===== src/rtl/adder_array_pipe_pkg.sv =====
// Shared definitions for the adder array: default parameter values,
// the operation encoding and the cmd decoding rule (CMD_ALL = NUM_CH).
package adder_array_pipe_pkg;

  localparam int DEF_BIT_WIDTH = 32;
  localparam int DEF_NUM_CH    = 4;
  localparam int DEF_CMD_W     = 3;

  typedef enum logic {
    OP_ADD = 1'b0,
    OP_SUB = 1'b1
  } op_e;

  // The cmd value that enables every channel at once.
  function automatic int cmd_all(input int num_ch);
    return num_ch;
  endfunction

  // A lane is enabled when cmd names it directly or names all channels.
  // Any other cmd value is a no-op that still travels down the pipe.
  function automatic logic lane_enabled(input int cmd_val, input int lane, input int num_ch);
    return (cmd_val == lane) || (cmd_val == cmd_all(num_ch));
  endfunction

endpackage


===== src/rtl/adder_array_pipe_lane.sv =====
// Single-channel two-stage split adder. Stage 1 adds the low half and keeps
// the carry plus the (possibly inverted) high operands; stage 2 finishes the
// high half and derives the unsigned carry/borrow flag.
module adder_lane
  import adder_array_pipe_pkg::*;
#(
  parameter int BIT_WIDTH = DEF_BIT_WIDTH
) (
  input  logic                 clk,
  input  logic                 reset_n,
  input  logic                 s1_load,
  input  logic                 s2_load,
  input  logic                 en,
  input  op_e                  op,
  input  logic [BIT_WIDTH-1:0] a,
  input  logic [BIT_WIDTH-1:0] b,
  output logic [BIT_WIDTH-1:0] dout,
  output logic                 overflow
);

  localparam int HALF = BIT_WIDTH / 2;

  logic [BIT_WIDTH-1:0] b_eff;
  logic [HALF:0]        lo_sum;
  logic [HALF:0]        hi_sum;
  logic [HALF-1:0]      lo_q;
  logic [HALF-1:0]      a_hi_q;
  logic [HALF-1:0]      b_hi_q;
  logic                 carry_q;
  logic                 en_q;
  op_e                  op_q;
  logic                 ovf_next;

  // Subtraction is a + ~b + 1: invert b here and inject the +1 as carry-in.
  assign b_eff  = (op == OP_SUB) ? ~b : b;
  assign lo_sum = {1'b0, a[HALF-1:0]} + {1'b0, b_eff[HALF-1:0]} + {{HALF{1'b0}}, (op == OP_SUB)};

  // Stage 1: capture the low-half sum, its carry and the high operands.
  always_ff @(posedge clk or negedge reset_n) begin
    if (!reset_n) begin
      lo_q    <= '0;
      carry_q <= 1'b0;
      a_hi_q  <= '0;
      b_hi_q  <= '0;
      en_q    <= 1'b0;
      op_q    <= OP_ADD;
    end else if (s1_load) begin
      lo_q    <= lo_sum[HALF-1:0];
      carry_q <= lo_sum[HALF];
      a_hi_q  <= a[BIT_WIDTH-1:HALF];
      b_hi_q  <= b_eff[BIT_WIDTH-1:HALF];
      en_q    <= en;
      op_q    <= op;
    end
  end

  assign hi_sum = {1'b0, a_hi_q} + {1'b0, b_hi_q} + {{HALF{1'b0}}, carry_q};
  // A missing carry-out on subtract means the result borrowed.
  assign ovf_next = (op_q == OP_SUB) ? ~hi_sum[HALF] : hi_sum[HALF];

  // Stage 2: finish the high half; a disabled lane reports zero.
  always_ff @(posedge clk or negedge reset_n) begin
    if (!reset_n) begin
      dout     <= '0;
      overflow <= 1'b0;
    end else if (s2_load) begin
      dout     <= en_q ? {hi_sum[HALF-1:0], lo_q} : '0;
      overflow <= en_q & ovf_next;
    end
  end

endmodule


===== src/rtl/adder_array_pipe.sv =====
// Array of NUM_CH split adders behind one valid/ready pipeline. The
// handshake, stage valid bits and the saturating overflow counter are shared
// by all lanes; the lanes only hold datapath registers.
module adder_array_pipe
  import adder_array_pipe_pkg::*;
#(
  parameter int BIT_WIDTH = DEF_BIT_WIDTH,
  parameter int NUM_CH    = DEF_NUM_CH,
  parameter int CMD_W     = DEF_CMD_W
) (
  input  logic                        clk,
  input  logic                        reset_n,
  input  logic                        in_valid,
  output logic                        in_ready,
  input  logic [CMD_W-1:0]            cmd,
  input  logic                        sub,
  input  logic [NUM_CH*BIT_WIDTH-1:0] ain,
  input  logic [NUM_CH*BIT_WIDTH-1:0] bin,
  output logic                        out_valid,
  input  logic                        out_ready,
  output logic [NUM_CH*BIT_WIDTH-1:0] dout,
  output logic [NUM_CH-1:0]           overflow,
  output logic [15:0]                 ovf_count
);

  logic s1_valid;
  logic s2_adv;
  logic s1_adv;
  logic in_fire;
  logic out_fire;
  op_e  op;

  // Stage 2 can take new data when it is empty or its result leaves now;
  // in_ready depends only on state and out_ready, never on in_valid.
  assign s2_adv   = !out_valid || out_ready;
  assign s1_adv   = s1_valid && s2_adv;
  assign in_ready = !s1_valid || s2_adv;
  assign in_fire  = in_valid && in_ready;
  assign out_fire = out_valid && out_ready;
  assign op       = sub ? OP_SUB : OP_ADD;

  // Stage 1 valid: set on accept, cleared when it moves on without refill.
  always_ff @(posedge clk or negedge reset_n) begin
    if (!reset_n) begin
      s1_valid <= 1'b0;
    end else if (in_fire) begin
      s1_valid <= 1'b1;
    end else if (s1_adv) begin
      s1_valid <= 1'b0;
    end
  end

  // Stage 2 valid: follows stage 1 whenever stage 2 may advance, else holds.
  always_ff @(posedge clk or negedge reset_n) begin
    if (!reset_n) begin
      out_valid <= 1'b0;
    end else if (s2_adv) begin
      out_valid <= s1_valid;
    end
  end

  // Count delivered results that flagged any carry/borrow, saturating.
  always_ff @(posedge clk or negedge reset_n) begin
    if (!reset_n) begin
      ovf_count <= '0;
    end else if (out_fire && (|overflow) && (ovf_count != 16'hFFFF)) begin
      ovf_count <= ovf_count + 16'd1;
    end
  end

  genvar gi;
  generate
    for (gi = 0; gi < NUM_CH; gi++) begin : g_lane
      logic lane_en;
      assign lane_en = lane_enabled(int'(cmd), gi, NUM_CH);

      adder_lane #(
        .BIT_WIDTH(BIT_WIDTH)
      ) u_lane (
        .clk      (clk),
        .reset_n  (reset_n),
        .s1_load  (in_fire),
        .s2_load  (s1_adv),
        .en       (lane_en),
        .op       (op),
        .a        (ain[gi*BIT_WIDTH +: BIT_WIDTH]),
        .b        (bin[gi*BIT_WIDTH +: BIT_WIDTH]),
        .dout     (dout[gi*BIT_WIDTH +: BIT_WIDTH]),
        .overflow (overflow[gi])
      );
    end
  endgenerate

endmodule


===== config.mk =====
export PLATFORM = ihp-sg13g2
export DESIGN_NAME = adder_array_pipe
export DESIGN_NICKNAME = d
export VERILOG_FILES = /design/src/rtl/adder_array_pipe_pkg.sv /design/src/rtl/adder_array_pipe_lane.sv /design/src/rtl/adder_array_pipe.sv
export SDC_FILE = /design/constraint.sdc
export NUM_CORES = 1
export LEC_CHECK = 0
export ABC_CLOCK_PERIOD_IN_PS = 2980
export BUFFER_PORTS_ARGS = -buffer_cell sg13g2_buf_1
export CELL_PAD_IN_SITES_DETAIL_PLACEMENT = 1
export CELL_PAD_IN_SITES_GLOBAL_PLACEMENT = 2
export CORE_UTILIZATION = 37
export CTS_BUF_LIST = sg13g2_buf_4 sg13g2_buf_8
export CTS_CLUSTER_SIZE = 8
export DETAILED_ROUTE_END_ITERATION = 6
export PLACE_DENSITY_LB_ADDON = 0.1
export SLEW_MARGIN = 0
export SYNTH_ARGS = -nofsm -noshare
export SYNTH_HDL_FRONTEND = slang
export SYNTH_SLANG_ARGS = --single-unit
export TNS_END_PERCENT = 1

===== constraint.sdc =====
create_clock -name clk -period 2.98 [get_ports clk]
set_clock_uncertainty 0.15 [all_clocks]
set_input_delay 0.298 -clock clk [delete_from_list [all_inputs] [get_ports clk]]
set_output_delay 0.298 -clock clk [all_outputs]
set_load 0.02 [all_outputs]

==> reports/qor.yml, run 1 <==
syn_area_per_cell_um2: 14.6
antenna_found_initial: 0
max_cap_violations: 0
dieArea_mm2: 0.135
ir_drop_uv: 6080
setup_viol: 0
p_seq_frac: 0.585
grt_overflow: 0
wl_per_cell_um: 31.1
syn-instance-count: 2807
min_from: "ain[94]"
wirelength_mm: 101
cts_root_buf: "buf_8"
min_period_ns: 2.69
grt_max_degree: 9
first_pass_iters: 5
slew_headroom: 0.840
drv_slew: 0
vias: 19455
first_iter_violations: 742
synth.distinct_cells: 35
syn_to_final_growth_pct: 10.9
design_area_mm2: 0.0455
switching_share: 0.254
dp_cells: 3127
rrSetupSlack_ns: 0.31
drive_above_1_share: 0.0278
p_comb_frac: 0.219
intPower_uw: 10100
drv_fanout: 0
place.gp.congestion: 0.550
syn_nets: 3071
die_h_um: 368
crit_end: "g_lane[3].u_lane.lo_q[15]"
ys_ff_latch: 351
numPortBuffers: 413
max_freq_mhz: 372
worstSetupStartpointType: "primary input"
tightestPinTransition_ns: 0.401
clkTransAtPathRegs_ns: 0.04
grt_pass1_vias: 21035
path_cells: "buf_2 -> nor2b_2 -> o21ai_1 -> and4_1 -> nand3b_1 -> a21oi_2 -> and4_1 -> o21ai_1 -> nor3_2 -> nor4_1 -> nor4_2 -> o21ai_1 -> a221oi_1 -> buf_1 -> mux2_1 -> nand3b_1"
synth.area.top_cells: "dfrbpq_1, xnor2_1, o21ai_1, nand2_1, buf_1"
cp-end-kind: "flip-flop"
diodes: 0
initial_core_util: 0.375
netSwitchingPower_uw: 3450
drc: 0
layoutNonFillerInstCount: 3242
crit_required_ns: 3.03
tritoncts: "built"
timing.rr.end: "g_lane[0].u_lane.overflow"
crit_top_cell: "o21ai_1"
yosys.area.top_type: "dfrbpq_1"
crit_path_max_fanout: 7
syn_area_mm2: 0.0410
cts.sinks: 351
whs_ns: 0.0452
outcome: "complete, no violations"
layout.nets: 3500
synth_warnings: 1
io_pins: 414
r2r-start: "g_lane[0].u_lane.a_hi_q[0]"
final_antenna_net_count: 0
p_clk_frac: 0.196
cp.arrival_ns: 2.74
slowest_stage: "nor4_2"
post-cts-setup-buffers: 0
clk_latency_ns: 0.32
cts-buffers-inserted: 54
post-route-period-util: 0.902
grt_setup_unrepaired: "true"
crit_start: "sub"
core_area_mm2: 0.109
dieWidth_um: 368
power_density_mw_per_mm2: 299
power_uw: 13600
dp_hpwl_mm: 83.4
grt_pass1_wl_mm: 152
p_leak_uw: 3.91
cts_buffer_depth: 3
netlist.area_leader.share: 0.420
r2r_cells: 14
critical_path_class: "primary input to flip-flop"
seq_area_frac_synth: 0.420
htreeDepth: 3
n_tap_cell: 0
holdCritPathClass: "primary input to flip-flop"
cpPeakStageDelay_ns: 0.23
report.final.hold_viol_count: 0
dpl_cell_area_mm2: 0.0432
synth_ff_type: "dfrbpq_1"
grtUsageTotal: 0.0943
routed_via_density: 6.00
rows: 87
worst min path at each step:
stage	to	slack, ns	depth (start not counted)
floorplan	g_lane[0].u_lane.lo_q[8]	0.11	2
global placement	g_lane[3].u_lane.dout[22]	0.12	2
detailed placement	g_lane[3].u_lane.dout[25]	0.12	2
CTS	g_lane[2].u_lane.a_hi_q[12]	0.0009	2
global route	g_lane[2].u_lane.b_hi_q[6]	0.0002	3
finish	g_lane[2].u_lane.a_hi_q[14]	0.05	2
cell families after synthesis:
group,count (synthesis),share of synthesized area
buffers and inverters,502,0.0879
XOR/XNOR,377,0.134
flip-flops,351,0.420
AO/OA/AOI/OAI,625,0.147
AND/OR/NAND/NOR,895,0.187
multiplexers,57,0.0252
cells in the final DEF (no fill, tap or decap), drive strengths merged, types with 56 or more instances in the layout:
master / netlist / final
nand3: 117 / 117
nand2: 344 / 344
nor3: 57 / 57
mux2: 57 / 57
xor2: 95 / 95
xnor2: 282 / 282
nand2b: 56 / 56
dfrbpq: 351 / 351
nor2: 112 / 112
buf: 346 / 723
a21oi: 132 / 132
inv: 156 / 161
o21ai: 394 / 394
sequential cells by signal, summed over array words and instances (netlist names):
signal and flops:
g_lane.u_lane.dout 128, g_lane.u_lane.a_hi_q 64, g_lane.u_lane.b_hi_q 64, g_lane.u_lane.lo_q 64, ovf_count 16, g_lane.u_lane.carry_q 4
g_lane.u_lane.en_q 4, g_lane.u_lane.overflow 4, g_lane.u_lane.op_q 1, out_valid 1, s1_valid 1
layout make-up:
cell class	count	area (um2)
Fill cell	7827	63800
Multi-Input combinational cell	1954	20200
Sequential cell	351	17200
Timing Repair Buffer	719	5830
Clock buffer	57	1340
Inverter	156	855
Clock inverter	5	32.7
worst max-delay path: cells and delay by family:
kind	cells	cell delay, ns
buffers and inverters	2	0.33
AND/OR/NAND/NOR	8	1.25
multiplexers	1	0.18
AO/OA/AOI/OAI	5	0.67
layer usage:
layer / GRT usage / routed length (um) / up-vias
Metal1: - / - / 10346
Metal2: 0.223 / 53200 / 8953
Metal3: 0.159 / 46600 / 156
Metal4: 0.000928 / 930 / 0
Metal5: 0 / 0 / -
timing repair:
item,4_1_cts,5_1_grt
hold buffers,48,5
setup endpoints to repair,0,5
endpoints found under the hold margin,48,5
gates resized for setup,0,3
per-stage QoR:
stage | util | setup TNS [ns] | setup WS, ns
6_report | 0.416 | 0 | 0.291
5_1_grt | 0.416 | -0.0608 | -0.0246
4_1_cts | 0.415 | 0 | 0.0740
3_5_place_dp | 0.395 | -0.603 | -0.231
3_3_place_gp | 0.395 | -0.117 | -0.0978
2_1_floorplan | - | 0 | 0.362
power by group through the flow:
stage	Clock (uW)	Sequential (uW)	Combinational, uW
2_1_floorplan	0	7920	2100
3_3_place_gp	0	7990	2900
3_5_place_dp	0	8010	2960
4_1_cts	2720	7950	3010
5_1_grt	2900	8020	3320
6_report	2660	7930	2970
synth_stat cells (48+ instances only):
cell      number
xnor2_1      282
o21ai_1      394
xor2_1        95
nand3_1      117
mux2_1        57
nand2_1      344
dfrbpq_1     351
nor2_1       112
a21oi_1      129
buf_1        297
inv_1        155
nand2b_1      56
nor3_1        55
and2_1        48
Note: power is estimated with default switching activity, not from simulation.
==> inputs of run 2 (changes only) <==
--- a/config.mk
+++ b/config.mk
@@ -5,11 +5,11 @@
 export SDC_FILE = /design/constraint.sdc
 export NUM_CORES = 1
 export LEC_CHECK = 0
-export ABC_CLOCK_PERIOD_IN_PS = 2980
 export BUFFER_PORTS_ARGS = -buffer_cell sg13g2_buf_1
 export CELL_PAD_IN_SITES_DETAIL_PLACEMENT = 1
 export CELL_PAD_IN_SITES_GLOBAL_PLACEMENT = 2
-export CORE_UTILIZATION = 37
+export CORE_ASPECT_RATIO = 1.4
+export CORE_UTILIZATION = 34
 export CTS_BUF_LIST = sg13g2_buf_4 sg13g2_buf_8
 export CTS_CLUSTER_SIZE = 8
 export DETAILED_ROUTE_END_ITERATION = 6
==> constraint.sdc (replaced) <==
create_clock -name clk -period 2.3 [get_ports clk]
set_clock_uncertainty 0.15 [all_clocks]
set_input_delay 0.23 -clock clk [delete_from_list [all_inputs] [get_ports clk]]
set_output_delay 0.23 -clock clk [all_outputs]
set_load 0.02 [all_outputs]
==> run 2 against run 1 <==
Against the previous run: largest power group unchanged; the flow now finishes with violations (setup timing); via count rose by 5.3%; sequential power rose by 30%; sequential cell count did not move; largest cell class unchanged; first-iteration DRC count up 15%.
==> reports/qor.yml, run 2 (synthesis results as in run 1) <==
drc: 0  # unchanged
crit_required_ns: 2.34  # was 3.03 ns
path_cells: "buf_8 -> buf_1 -> nor2b_2 -> a22oi_1 -> buf_1 -> nand4_1 -> nand3b_1 -> buf_1 -> buf_1 -> a21o_1 -> nor2_1 -> o21ai_1 -> a22oi_1 -> buf_2 -> nor4_2 -> nor4_2 -> buf_2 -> nor3_1 -> a221oi_1 -> buf_2 -> mux2_1 -> nand3b_1"  # was buf_2 -> nor2b_2 -> o21ai_1 -> and4_1 -> nand3b_1 -> a21oi_2 -> and4_1 -> o21ai_1 -> nor3_2 -> nor4_1 -> nor4_2 -> o21ai_1 -> a221oi_1 -> buf_1 -> mux2_1 -> nand3b_1
seqCellArea_mm2: 0.0172  # about the same
slowest_stage: "nor4_2"  # unchanged
numPortBuffers: 413  # unchanged
report.final.hold_viol_count: 0  # unchanged
vias: 20490  # was 19455
layoutNonFillerInstCount: 3571  # was 3242
final_common_cell: "buf_1"  # unchanged
metal2_length_mm: 55.5  # was 53.2 mm
cts-buffers-inserted: 53  # was 54
cpPeakStageDelay_ns: 0.23  # about the same
max_cap_violations: 0  # unchanged
place.gp.congestion: 0.552  # was 0.550
dieWidth_um: 328  # was 368 um
antenna_found_initial: 0  # unchanged
dp_hpwl_mm: 86.7  # was 83.4 mm
cts.sinks: 351  # unchanged
crit_start: "bin[96]"  # was sub
slew_headroom: 0.830  # was 0.840
grtUsageTotal: 0.0922  # was 0.0943
wl_per_cell_um: 29.5  # was 31.1 um
multiInputGateArea_mm2: 0.0205  # was 0.0202 mm2
core_area_mm2: 0.120  # was 0.109 mm2
drv_fanout: 0  # unchanged
whs_ns: 0.0405  # was 0.0452 ns
dieArea_mm2: 0.146  # was 0.135 mm2
min_period_ns: 2.41
final_core_util: 0.409  # was 0.416
cp.arrival_ns: 2.45  # was 2.74 ns
post-route-period-util: 1.05
violations: "setup timing"
n_tap_cell: 0  # unchanged
ir_drop_uv: 10600  # was 6080 uV
routed_via_density: 5.74  # was 6.00
initial_core_util: 0.343  # was 0.375
holdCritPathClass: "primary input to flip-flop"  # unchanged
final_antenna_net_count: 0  # unchanged
tritoncts: "built"  # unchanged
p_leak_uw: 4.34  # was 3.91 uW
cp-end-kind: "flip-flop"  # unchanged
grt_pass1_wl_mm: 160  # was 152 mm
grt_overflow: 0  # unchanged
layout.nets: 3832  # was 3500
largest_reg_flops: 128  # unchanged
crit_path_max_fanout: 5  # was 7
clk_latency_ns: 0.32  # about the same
r2r-start: "g_lane[0].u_lane.carry_q"  # was g_lane[0].u_lane.a_hi_q[0]
worstSetupStartpointType: "primary input"  # unchanged
min_from: "bin[124]"  # was ain[94]
final_cell_mix: "buf_1, o21ai_1, nand2_1, dfrbpq_1, xnor2_1"  # was buf_1, o21ai_1, dfrbpq_1, nand2_1, xnor2_1
grt_pass1_vias: 22210  # was 21035
power_density_mw_per_mm2: 369  # was 299 mW/mm2
die_h_um: 446  # was 368 um
wirelength_mm: 105  # was 101 mm
io_pins: 414  # unchanged
drive_above_1_share: 0.0498  # was 0.0278
critical_path_class: "primary input to flip-flop"  # unchanged
max_freq_mhz: 415
syn_to_final_growth_pct: 19.4  # was 10.9%
pre_cts_ws_ns: -0.612  # was -0.231 ns
largest-register: "g_lane.u_lane.dout"  # unchanged
rows: 108  # was 87
setup_viol: 14  # was 0
tightestPinTransition_ns: 0.425  # was 0.401 ns
diodes: 0  # unchanged
crit_top_cell: "buf_1"  # was o21ai_1
dp_cells: 3349  # was 3127
setup_slack_ns: -0.111  # was 0.291 ns
wl_metal3_mm: 49.1  # was 46.6 mm
first_iter_violations: 857  # was 742
outcome: "complete, but fails checks"  # was complete, no violations
grt_max_degree: 9  # unchanged
wl_metal4_um: 754  # was 930 um
n_fill_cell: 8629  # was 7827
grt_setup_unrepaired: "true"  # unchanged
clkTransAtPathRegs_ns: 0.04  # about the same
drv_slew: 0  # unchanged
first_pass_iters: 5  # unchanged
htreeDepth: 3  # unchanged
cts_buffer_depth: 3  # unchanged
cts_root_buf: "buf_8"  # unchanged
run 2: critical path: cells and delay by family:
kind | cells | cell delay (ns)
buffers and inverters | 8 | 0.82
and+or+nand+nor | 8 | 0.73
muxes | 1 | 0.17
AOI/OAI and AO/OA | 5 | 0.51
run 2: routing by layer:
layer	global-route usage	vias to the layer above	share of wire
Metal5	0	-	0.0000095
Metal3	0.156	147	0.47
Metal1	-	11011	-
Metal4	0.000145	2	0.0072
Metal2	0.218	9330	0.53
run 2: stage by stage:
stage / setup TNS, ns / power, uW / instance area, um2
finish: -0.578 / 18000 / 48900
global route: -5.14 / 19000 / 48900
CTS: -0.689 / 18100 / 48600
detailed placement: -17.28 / 14500 / 44900
global placement: -13.13 / 14300 / 44900
floorplan: -2.23 / 13000 / 41100
run 2: final cells by class:
cell class	instances	area share
multi-input combinational	1954	0.418
sequential	351	0.352
timing repair buffer	1052	0.185
clock buffer	57	0.0275
inverter	156	0.0177
clock inverter	1	0.000111
run 2: repair_timing:
action / CTS / global route
hold buffers: 120 / 0
resized for setup: 36 / 27
setup buffers: 25 / 22
endpoints found under the setup margin: 30 / 41
hold endpoints to repair: 120 / 0
pin swaps: 42 / 51
run 2: power by group:
group	switching (uW)	internal (uW)	total, uW
Combinational	2430	1910	4350
Clock	1610	1830	3440
Sequential	593	9670	10300
Total	4630	13400	18000
run 2: worst paths after layout:
check,to,slack (ns),cells past startpoint
max in group asynchronous,g_lane[3].u_lane.dout[10],1.04,5
setup / recovery,g_lane[3].u_lane.lo_q[15],-0.11,22
setup reg to reg,g_lane[0].u_lane.overflow,-0.06,17
hold / removal,g_lane[3].u_lane.b_hi_q[12],0.04,4
min in group asynchronous,ovf_count[7],0.32,2
hold reg to reg,g_lane[1].u_lane.lo_q[10],0.13,2
==> inputs of run 3 (changes only) <==
--- a/config.mk
+++ b/config.mk
@@ -13,7 +13,7 @@
 export CTS_BUF_LIST = sg13g2_buf_4 sg13g2_buf_8
 export CTS_CLUSTER_SIZE = 8
 export DETAILED_ROUTE_END_ITERATION = 6
-export PLACE_DENSITY_LB_ADDON = 0.1
+export PLACE_DENSITY_LB_ADDON = 0.2
 export SLEW_MARGIN = 0
 export SYNTH_ARGS = -nofsm -noshare
 export SYNTH_HDL_FRONTEND = slang
==> run 3 against run 2 <==
Against the previous run: the flow still finishes with violations (setup timing); die area did not move; global-route usage did not move; core utilization rose by 0.058 points; non-clock buffer count fell by 1; sequential power barely moved; cell area rose by 0.14%; worst hold slack improved by 0.0037 ns; power fell by 0.19%; clock power barely moved; register-to-register slack got worse by 0.03 ns; worst setup slack got worse by 0.040 ns.
==> reports/qor.yml, run 3 (synthesis results as in run 1) <==
final_core_util: 0.410  # was 0.409
drc: 0  # unchanged
post-route-period-util: 1.07  # was 1.05
final_common_cell: "buf_1"  # unchanged
min_from: "bin[124]"  # unchanged
rrSetupSlack_ns: -0.09  # was -0.06 ns
r2r-start: "g_lane[0].u_lane.a_hi_q[1]"  # was g_lane[0].u_lane.carry_q
routed_via_density: 5.79  # was 5.74
crit_top_cell: "buf_1"  # unchanged
setup_viol: 17  # was 14
largest-register: "g_lane.u_lane.dout"  # unchanged
drive_above_1_share: 0.0496  # was 0.0498
dieArea_mm2: 0.146  # unchanged
vias: 20679  # was 20490
p_leak_uw: 4.33  # was 4.34 uW
min_period_ns: 2.45  # was 2.41 ns
pre_cts_ws_ns: -0.569  # was -0.612 ns
max_freq_mhz: 408  # was 415 MHz
first_iter_violations: 738  # was 857
initial_core_util: 0.343  # unchanged
numPortBuffers: 413  # unchanged
seqCellArea_mm2: 0.0172  # about the same
first_pass_iters: 4  # was 5
rows: 108  # unchanged
worstSetupStartpointType: "primary input"  # unchanged
final_antenna_net_count: 0  # unchanged
power_density_mw_per_mm2: 368  # was 369 mW/mm2
htreeDepth: 3  # unchanged
drv_fanout: 0  # unchanged
final_cell_mix: "buf_1, o21ai_1, dfrbpq_1, nand2_1, xnor2_1"  # was buf_1, o21ai_1, nand2_1, dfrbpq_1, xnor2_1
metal2_length_mm: 55.3  # was 55.5 mm
antenna_found_initial: 0  # unchanged
slew_headroom: 0.847  # was 0.830
dp_cells: 3365  # was 3349
tritoncts: "built"  # unchanged
cpPeakStageDelay_ns: 0.23  # about the same
crit_required_ns: 2.35  # was 2.34 ns
multiInputGateArea_mm2: 0.0204  # was 0.0205 mm2
wirelength_mm: 105  # about the same
violations: "setup timing"  # unchanged
grtUsageTotal: 0.0922  # unchanged
grt_max_degree: 9  # unchanged
n_tap_cell: 0  # unchanged
cp-end-kind: "flip-flop"  # unchanged
cts-buffers-inserted: 53  # unchanged
syn_to_final_growth_pct: 19.5  # was 19.4%
holdCritPathClass: "primary input to flip-flop"  # unchanged
max_cap_violations: 0  # unchanged
die_h_um: 446  # unchanged
path_cells: "buf_2 -> buf_1 -> nor2b_2 -> a22oi_1 -> buf_1 -> nand4_1 -> nand3b_1 -> buf_1 -> a21o_1 -> nor2_1 -> o21ai_1 -> a22oi_1 -> nor4_2 -> nor4_2 -> o21ai_1 -> a221oi_1 -> buf_2 -> buf_1 -> xnor2_1 -> mux2_1"  # was buf_8 -> buf_1 -> nor2b_2 -> a22oi_1 -> buf_1 -> nand4_1 -> nand3b_1 -> buf_1 -> buf_1 -> a21o_1 -> nor2_1 -> o21ai_1 -> a22oi_1 -> buf_2 -> nor4_2 -> nor4_2 -> buf_2 -> nor3_1 -> a221oi_1 -> buf_2 -> mux2_1 -> nand3b_1
outcome: "complete, but fails checks"  # unchanged
cts.sinks: 351  # unchanged
core_area_mm2: 0.120  # unchanged
grt_pass1_vias: 22555  # was 22210
grt_setup_unrepaired: "true"  # unchanged
cp.arrival_ns: 2.50  # was 2.45 ns
layoutNonFillerInstCount: 3570  # was 3571
place.gp.congestion: 0.553  # was 0.552
wl_metal3_mm: 48.6  # was 49.1 mm
grt_pass1_wl_mm: 160  # about the same
io_pins: 414  # unchanged
tightestPinTransition_ns: 0.384  # was 0.425 ns
slowest_stage: "a22oi_1"  # was nor4_2
layout.nets: 3831  # was 3832
crit_path_max_fanout: 4  # was 5
clkTransAtPathRegs_ns: 0.03  # was 0.04 ns
cts_buffer_depth: 3  # unchanged
crit_start: "bin[96]"  # unchanged
report.final.hold_viol_count: 0  # unchanged
clk_latency_ns: 0.32  # about the same
grt_overflow: 0  # unchanged
dieWidth_um: 328  # unchanged
cts_root_buf: "buf_8"  # unchanged
dp_hpwl_mm: 86.7  # about the same
largest_reg_flops: 128  # unchanged
critical_path_class: "primary input to flip-flop"  # unchanged
wl_metal4_mm: 1.07  # was 754 um
drv_slew: 0  # unchanged
diodes: 0  # unchanged
wl_per_cell_um: 29.4  # was 29.5 um
ir_drop_uv: 20800  # was 10600 uV
n_fill_cell: 8671  # was 8629
power_uw: 18000  # about the same
whs_ns: 0.0442  # was 0.0405 ns
setup_slack_ns: -0.151  # was -0.111 ns
-- run 3: power breakdown --
group,internal (uW),switching (uW)
sequential,9660,588
clock,1830,1600
combinational,1900,2430
total,13400,4620
-- run 3: worst paths after layout --
kind                                               endpoint  depth (start not counted)
worst max-delay path              g_lane[3].u_lane.lo_q[14]                         20
worst min-delay path            g_lane[3].u_lane.b_hi_q[12]                          4
worst max register to register    g_lane[0].u_lane.overflow                         16
worst min register to register     g_lane[3].u_lane.lo_q[4]                          2
max in group asynchronous        g_lane[3].u_lane.a_hi_q[9]                          4
min in group asynchronous                      ovf_count[9]                          2
-- run 3: final cells by class --
cell class,instances,area share
Multi-Input combinational cell,1954,0.417
Sequential cell,351,0.351
Timing Repair Buffer,1051,0.186
Inverter,156,0.0179
Clock buffer,57,0.0274
Clock inverter,1,0.000111
-- run 3: per-stage QoR --
step,instance area [um2],TNS (ns)
finish,49000,-0.976
floorplan,41100,-2.23
global route,49000,-5.35
CTS,48800,-0.631
global placement,45100,-12.22
detailed placement,45100,-16.76
-- run 3: timing repair --
action	CTS	global route
endpoints found under the hold margin	123	2
endpoints found under the setup margin	25	40
resized for setup	35	18
setup buffers	20	6
pin swaps	45	33
hold buffers	123	2
-- run 3: worst max-delay path, delay by kind of cell --
kind | cells | cell delay, ns
and+or+nand+nor | 6 | 0.64
buffers and inverters | 6 | 0.60
xor gates and xnor gates | 1 | 0.10
AOI/OAI and AO/OA | 6 | 0.80
muxes | 1 | 0.11
-- run 3: per-layer routing --
metal / up-vias / share of wire / global-route usage
Metal3: 152 / 0.46 / 0.153
Metal4: 0 / 0.010 / 0.000927
Metal1: 10999 / - / -
Metal5: - / 0 / 0
Metal2: 9528 / 0.53 / 0.220
